**src/rtl/truth_table_scanner.sv**
```systemverilog
// truth_table_scanner: sweeps a loadable N-input truth table and streams
// the selected rows (all / minterms / maxterms) over valid/ready.
module truth_table_scanner #(
  parameter int N = 3
) (
  input  logic             clk,
  input  logic             rst_n,
  input  logic             load_i,
  input  logic [(1<<N)-1:0] table_in_i,
  input  logic             start_i,
  input  logic [1:0]       mode_i,
  output logic             busy_o,
  output logic             row_valid_o,
  input  logic             row_ready_i,
  output logic [N-1:0]     row_idx_o,
  output logic             row_val_o,
  output logic             done_o,
  output logic [N:0]       ones_cnt_o
);

  localparam int W  = 1 << N;
  localparam int W1 = N + 1;

  typedef enum logic [1:0] {
    S_IDLE,
    S_SCAN,
    S_DONE
  } state_e;

  state_e         state_q, state_d;
  logic [W-1:0]   tbl_q, tbl_d;
  logic [N-1:0]   idx_q, idx_d;
  logic [N:0]     ones_q, ones_d;
  logic [1:0]     mode_q, mode_d;

  logic cur;
  logic qual;
  logic valid;
  logic adv;

  always_ff @(posedge clk) begin
    if (!rst_n) begin
      state_q <= S_IDLE;
      tbl_q   <= '0;
      idx_q   <= '0;
      ones_q  <= '0;
      mode_q  <= '0;
    end else begin
      state_q <= state_d;
      tbl_q   <= tbl_d;
      idx_q   <= idx_d;
      ones_q  <= ones_d;
      mode_q  <= mode_d;
    end
  end

  always_comb begin
    state_d = state_q;
    tbl_d   = tbl_q;
    idx_d   = idx_q;
    ones_d  = ones_q;
    mode_d  = mode_q;
    cur     = tbl_q[idx_q];
    qual    = 1'b1;

    unique case (mode_q)
      2'b01:   qual = cur;
      2'b10:   qual = ~cur;
      default: qual = 1'b1;
    endcase

    valid = (state_q == S_SCAN) && qual;
    // Non-qualifying rows are skipped in one cycle, never stalled.
    adv   = (state_q == S_SCAN) && (!qual || row_ready_i);

    unique case (state_q)
      S_IDLE: begin
        if (load_i) tbl_d = table_in_i;
        if (start_i) begin
          mode_d  = mode_i;
          idx_d   = '0;
          ones_d  = '0;
          state_d = S_SCAN;
        end
      end
      S_SCAN: begin
        if (adv) begin
          ones_d = ones_q + W1'(cur);
          if (&idx_q) state_d = S_DONE;
          else        idx_d   = idx_q + N'(1);
        end
      end
      S_DONE:  state_d = S_IDLE;
      default: state_d = S_IDLE;
    endcase
  end

  assign busy_o      = (state_q != S_IDLE);
  assign row_valid_o = valid;
  assign row_idx_o   = valid ? idx_q : '0;
  assign row_val_o   = valid & cur;
  assign done_o      = (state_q == S_DONE);
  assign ones_cnt_o  = ones_q;

endmodule

```
**config.mk**
```make
export PLATFORM = ihp-sg13g2
export DESIGN_NAME = truth_table_scanner
export DESIGN_NICKNAME = d
export VERILOG_FILES = /design/src/rtl/truth_table_scanner.sv
export SDC_FILE = /design/constraint.sdc
export NUM_CORES = 1
export LEC_CHECK = 0
export BUFFER_PORTS_ARGS = -buffer_cell sg13g2_buf_2
export CAP_MARGIN = 20
export CORE_UTILIZATION = 25
export CTS_CLUSTER_DIAMETER = 150
export DETAILED_ROUTE_END_ITERATION = 8
export SLEW_MARGIN = 20
export SYNTH_ARGS = -nofsm -noshare
export SYNTH_HDL_FRONTEND = slang
export SYNTH_SLANG_ARGS = --single-unit
```
**constraint.sdc**
```tcl
create_clock -name clk -period 2.8 [get_ports clk]
set_input_delay 0.28 -clock clk [delete_from_list [all_inputs] [get_ports clk]]
set_output_delay 0.28 -clock clk [all_outputs]
set_load 0.01 [all_outputs]
```
; Word-level counts from Yosys, hierarchy flattened
; Cells that the tools add are included.
; W data, S select, Z words.
[totals]
input_bits = 15
output_inout_bits = 11
wordCells = 46
ramBits = 0
romBits = 0
memories = 0
latch_bits = 0
regBits = 19
[op_classes]
muxes = 15
shifts = 0
magnitude_cmp = 1
bitwise = 2
n_div = 0
mul = 0
reduce_logical = 13
eq_ne = 8
add_sub_neg = 2
[op_table]
columns = operator, count
row1 = $mux W3, 4
row2 = $reduce_and A3 Y1, 3
row3 = $mux W4, 2
row4 = $pmux W4 S2, 1
row5 = $mux W2, 3
row6 = $ne A2 B2 Y1 const B, 3
row7 = $pmux W3 S2, 1
row8 = $add A4 B1 Y4, 1
row9 = $eq A2 B1 Y1 const B, 2
row10 = $eq A2 B2 Y1 const B, 2
row11 = $lt A3 B4 Y1 const B, 1
row12 = $pmux W2 S2, 1
row13 = $reduce_and A2 Y1, 2
row14 = $reduce_and A4 Y1, 1
row15 = $reduce_bool A2 Y1, 2
row16 = $add A3 B1 Y3 const B, 1
row17 = $bmux W1 S3, 1
row18 = $logic_and A1 B1 Y1, 2
row19 = $logic_not A2 Y1, 1
row20 = $ne A2 B1 Y1 const B, 1
row21 = $pmux W1 S2, 1
row22 = $and A1 B1 Y1, 1
row23 = $logic_not A1 Y1, 1
row24 = $logic_or A1 B1 Y1, 1
row25 = 2 further kinds, 2

; Logic depth before layout (Yosys ltp)
[depth]
word_depth = 9
depth_mapped = 6
ltp_nobuf = 5

; Least setup slack after synthesis
; No wires, ideal clock.
[synth_timing]
path_kind = register to output
startpoint = register idx_q[0]
endpoint = output row_idx_o[1]
setup_slack_ns = 1.424
t_arrival_ns = 1.096
stages_incl_launch_ff = 7
path_buffers = 1
cell_sequence = dfrbpq_1 -> buf_16 -> mux2_1 -> mux4_1 -> mux2_2 -> nor2_2 -> and2_1
[synth_between]
elab_chain_cells = 6
[synth_rtl]
columns = element, line
row1 = "start, declared", 32  ; logic [N-1:0] idx_q, idx_d;
row2 = "start signal, assigned", 51  ; idx_q <= idx_d;
row3 = $bmux W1 S3 (*), 63  ; cur = tbl_q[idx_q];
row4 = $mux W1 (not written as such) (*), 63
row5 = $not A1 Y1, 68  ; 2'b10: qual = ~cur;
row6 = $pmux W1 S2 (*), 66  ; unique case (mode_q)
row7 = $logic_and A1 B1 Y1 (*), 72  ; valid = (state_q == S_SCAN) && qual;
row8 = net row_valid_o, 13  ; output logic row_valid_o,
row9 = $mux W3 (*), 100  ; assign row_idx_o = valid ? idx_q : '0;
row10 = "end, declared", 15  ; output logic [N-1:0] row_idx_o,
; Mark *: on every way through the listed nets, which the timed path passes. The rest lies on a longest branch. The select of a mux whose other input is x is not followed.

; Worst setup path after layout
[layout_timing]
startpoint = register idx_q[0]
endpoint = output row_idx_o[2]
[layout_between]
elab_chain_cells = 6
[layout_rtl]
columns = element, line
row1 = $bmux W1 S3 (*), 63
row2 = $mux W1 (not written as such) (*), 63
row3 = $not A1 Y1, 68
row4 = $pmux W1 S2 (*), 66
row5 = $logic_and A1 B1 Y1 (*), 72
row6 = $mux W3 (*), 100
; Mark *: on every way between the ends. The rest lies on a longest branch, timed or not. The select of a mux whose other input is x is not followed.

==> results.md <==
- Gates resized during post-CTS repair numbered 0.
- The leftover overflow at the end of global routing is 0.
- The library cell used most frequently in the layout, excluding fill and tap cells, is buf_2.
- Data on the critical path is required at its endpoint by 2.52 ns.
- Of the synthesized area, sequential elements account for 46.8%.
- For this design, the sink count on the clock tree is 19.
- The repair_antennas step left the layout with diodes totalling 0.
- The floorplan die width is 124 um.
- The overall global routing resource usage is 3.51%.
- The internal power consumption is 0.472 mW.
- The initial antenna violation count is 0.
- In this run the biggest area consumer among cell types represents 46.8% of the synthesized area.
- Between clock sinks in the finished design, the worst skew comes to 0.00257 ns.
- The min-delay analysis places its worst path in the category in -> reg.
- The count of final hold-check violations is 0.
- Synthesis instantiated 27 different standard cells from the library.
- The via count is 930.
- The final-report max-slew violation count is 0.
- Data arrives at the worst endpoint at 1.41 ns.
- CTS placed an instance of buf_4 at the clock tree root.
- The number of nets still failing antenna checks after routing is 0.
- The max-fanout violation count is 0.
- In this run the register-to-register setup slack is 1.43 ns.
- Power spread over the standard cell area amounts to 239 mW/mm2.
- The startpoint of the worst-slack reg-to-reg timing path is idx_q[0]$_SDFFE_PN0P_.
- The leakage power figure is 338 nW.
- Yosys attributes the largest share of cell area to dfrbpq_1, a21oi_1, nand3_1.
- The number of levels the H-tree was split into is 2.
- The cell depth of the worst flop-to-flop path is 5.
- Buffers placed on the I/O ports in this run total 25.
- In the layout the commonest cells are buf_2, dfrbpq_1, tiehi.
- The fraction of power spent switching nets is 17.2%.
- Setup repair after global routing left no endpoint under its margin.
- The final total negative setup slack is 0 ns.
- The first-pass iteration count of the detailed router is 4.
- The critical register-to-register path endpoint is idx_q[0]$_SDFFE_PN0P_.
- The leading area contributor after synthesis is dfrbpq_1.
- The portion of total power attributed to combinational logic is 10.0%.
- Setup violations remaining at the end of the flow were counted as 0.
- Once detailed placement completed, the half-perimeter wirelength came to 3.06 mm.
- The layout overhead on the synthesized area is 20.0%.
- The fraction of final layout cells with drive strength greater than 1 is 19.8%.
- The number of maximum-capacitance violations is 0.
- Once routing completed, OpenROAD measured the worst setup slack at 1.11 ns.
- The measured slew at the worst slew-check pin is 0.247 ns.
- The detailed-route vias per instance is 5.41.
- The starting density of the core is 25.7%.
- The average instance area after synthesis is 16.2 um2.
- For this floorplan the total number of well-tap instances is 0.
- For this run, design rule violations remaining after detail routing come to 0.
- At the later pin of the worst-skew pair, clock insertion delay measures 0.18 ns.
- The flip-flop and latch count after synthesis is 19.
- For this block, the routed nets add up to 3.79 mm of wire.
- Buffers inserted during clock tree synthesis total 5.
- The cell area after technology mapping is 0.00199 mm2.
- The first global-routing pass estimated 5.99 mm of wire.
- The CTS tree is built.
- The number of global-route vias before repair was 1021.
- In this run the worst path has a maximum fanout of 8.
- The number of rows created at floorplan is 23.
- The number of top-level pins is 26.
- The most critical setup path has its startpoint at idx_q[0]$_SDFFE_PN0P_.
- The worst setup path is of the reg -> out kind.
- The flow ran to the end, and the final reports show no timing, DRC or antenna violations.
- The synthesis warning total is 1.
- The weighted congestion at the end of routability-driven global placement is 0.495.
- The die is 124 um tall.
- The clock-pin slew on the worst setup and hold paths is 0.04 ns.
- The clock passes through at most 2 buffers.
- The final-stage net count is 188.
- Across the VDD grid, the largest voltage drop is 0.00108 V.
- The sort of element at the end of the critical path is a primary output.
- Overall power consumption after layout is estimated at 0.570 mW.
- Dividing the detail-routed wire length by the instance count gives 22.0 um.
- The die footprint is 0.0154 mm2.
- The post-CTS setup-driven buffer insertion count is 0.
- The total routed wire length on the Metal2 layer is 1.98 mm.
- The relative max-transition margin is 90.2%.
- The startpoint type of the worst setup path is a flop.
- The post-placement worst setup slack is 1.30 ns.
- For this design, the CTS-stage hold fixing added 0 buffers.
- In the synthesized netlist, the number of instances is 123.
- Summed over all nets, wire length on Metal3 after detailed routing comes to 1.75 mm.
- The area inside the core boundary is 0.00772 mm2.
- The worst path uses 60.2% of the clock period.
- The violation count after the first detailed-routing iteration is 49.
- Following the worst setup path forward leads to its endpoint at row_idx_o[2].
- The proportion of power drawn by the clock network is 22.3%.
- The Metal4 wire length is 60 um.
- The relative contribution of sequential cells to total power is 67.8%.
- The pin count of the biggest net entering global routing is 9.
- Static timing analysis puts the maximum clock frequency at 593 MHz.
- The routed design could run at a clock period as short as 1.69 ns.
- In this run the power spent charging and discharging nets is 0.0981 mW.
-- through the flow --
step	instances	hold WS, ns	instance area (um2)	utilization [%]
5_1_grt	172	0.259	2380	30.9
6_report	172	0.266	2380	30.9
3_5_place_dp	166	0.294	2310	29.9
3_3_place_gp	166	0.291	2310	29.9
4_1_cts	172	0.257	2380	30.9
2_1_floorplan	141	0.277	2120	-
-- cells by family (layout without fill, tap and decap cells) --
logic type,count (synthesis),count (layout),synth area share [%]
AOI/OAI and AO/OA,23,23,11.4
xor gates and xnor gates,3,3,2.19
buffers and inverters,12,43,5.57
DFF,19,19,46.8
muxes,8,8,8.49
other,1,19,0.365
and+or+nand+nor,57,57,25.1
-- synthesized netlist by cell type --
cell and instances:
a21oi_1 14, buf_16 1, and3_1 1, nand2b_2 1, nor2b_1 3, nand2b_1 3
dfrbpq_1 19, or4_1 1, nor2_2 1, nand4_1 2, and2_1 3, inv_1 8
a221oi_1 2, mux2_2 2, buf_1 3, mux2_1 5, mux4_1 1, nand2_1 16
xor2_1 3, nor2_1 8, nand3_1 14, o21ai_1 5, tiehi 1, nor4_1 1
a21o_1 2, nor3_1 2, nand3b_1 1
-- routing by layer --
layer	vias up	global-route usage [%]	part of all wire [%]
Metal2	396	8.45	52
Metal5	-	0	0
Metal3	11	5.90	46
Metal1	523	-	-
Metal4	0	0	1.6
-- power groups by stage --
stage,clock (mW),combinational [mW],sequential (mW)
6_report,0.127,0.0568,0.386
5_1_grt,0.144,0.0634,0.387
4_1_cts,0.132,0.0567,0.386
3_5_place_dp,0,0.0563,0.391
3_3_place_gp,0,0.0555,0.390
2_1_floorplan,0,0.0431,0.388
-- flip-flops by register name, indices dropped and copies added (netlist names) --
name        count
ones_cnt_o      4
tbl_q           8
mode_q          2
idx_q           3
state_q         2
-- layout make-up --
type	count	area (um2)
fillers	537	5340
multi-input cells	91	938
flip-flops and latches	19	931
repair buffers	29	256
tie cells	19	138
clock buffers	5	72.6
inverters	8	43.5
clock inverters	1	5.44
-- worst max-delay path, cell delays in order (launching register included) --
cell and delay [ns]:
dfrbpq_1 0.28, mux2_1 0.20, mux4_1 0.29, mux2_2 0.19
nor2_2 0.07, and2_1 0.10, buf_2 0.08
-- worst min-delay path by stage --
| stage | slack, ns | end | from | cells past startpoint |
|---|---|---|---|---|
| floorplan | 0.28 | tbl_q[2]$_SDFFE_PN0P_ | tbl_q[2]$_SDFFE_PN0P_ | 2 |
| global placement | 0.29 | tbl_q[2]$_SDFFE_PN0P_ | tbl_q[2]$_SDFFE_PN0P_ | 2 |
| detailed placement | 0.29 | tbl_q[2]$_SDFFE_PN0P_ | tbl_q[2]$_SDFFE_PN0P_ | 2 |
| CTS | 0.26 | tbl_q[7]$_SDFFE_PN0P_ | table_in_i[7] | 3 |
| global route | 0.26 | tbl_q[5]$_SDFFE_PN0P_ | table_in_i[5] | 3 |
| finish | 0.27 | tbl_q[3]$_SDFFE_PN0P_ | table_in_i[3] | 3 |
No activity file was read; power rests on OpenSTA's default activity.
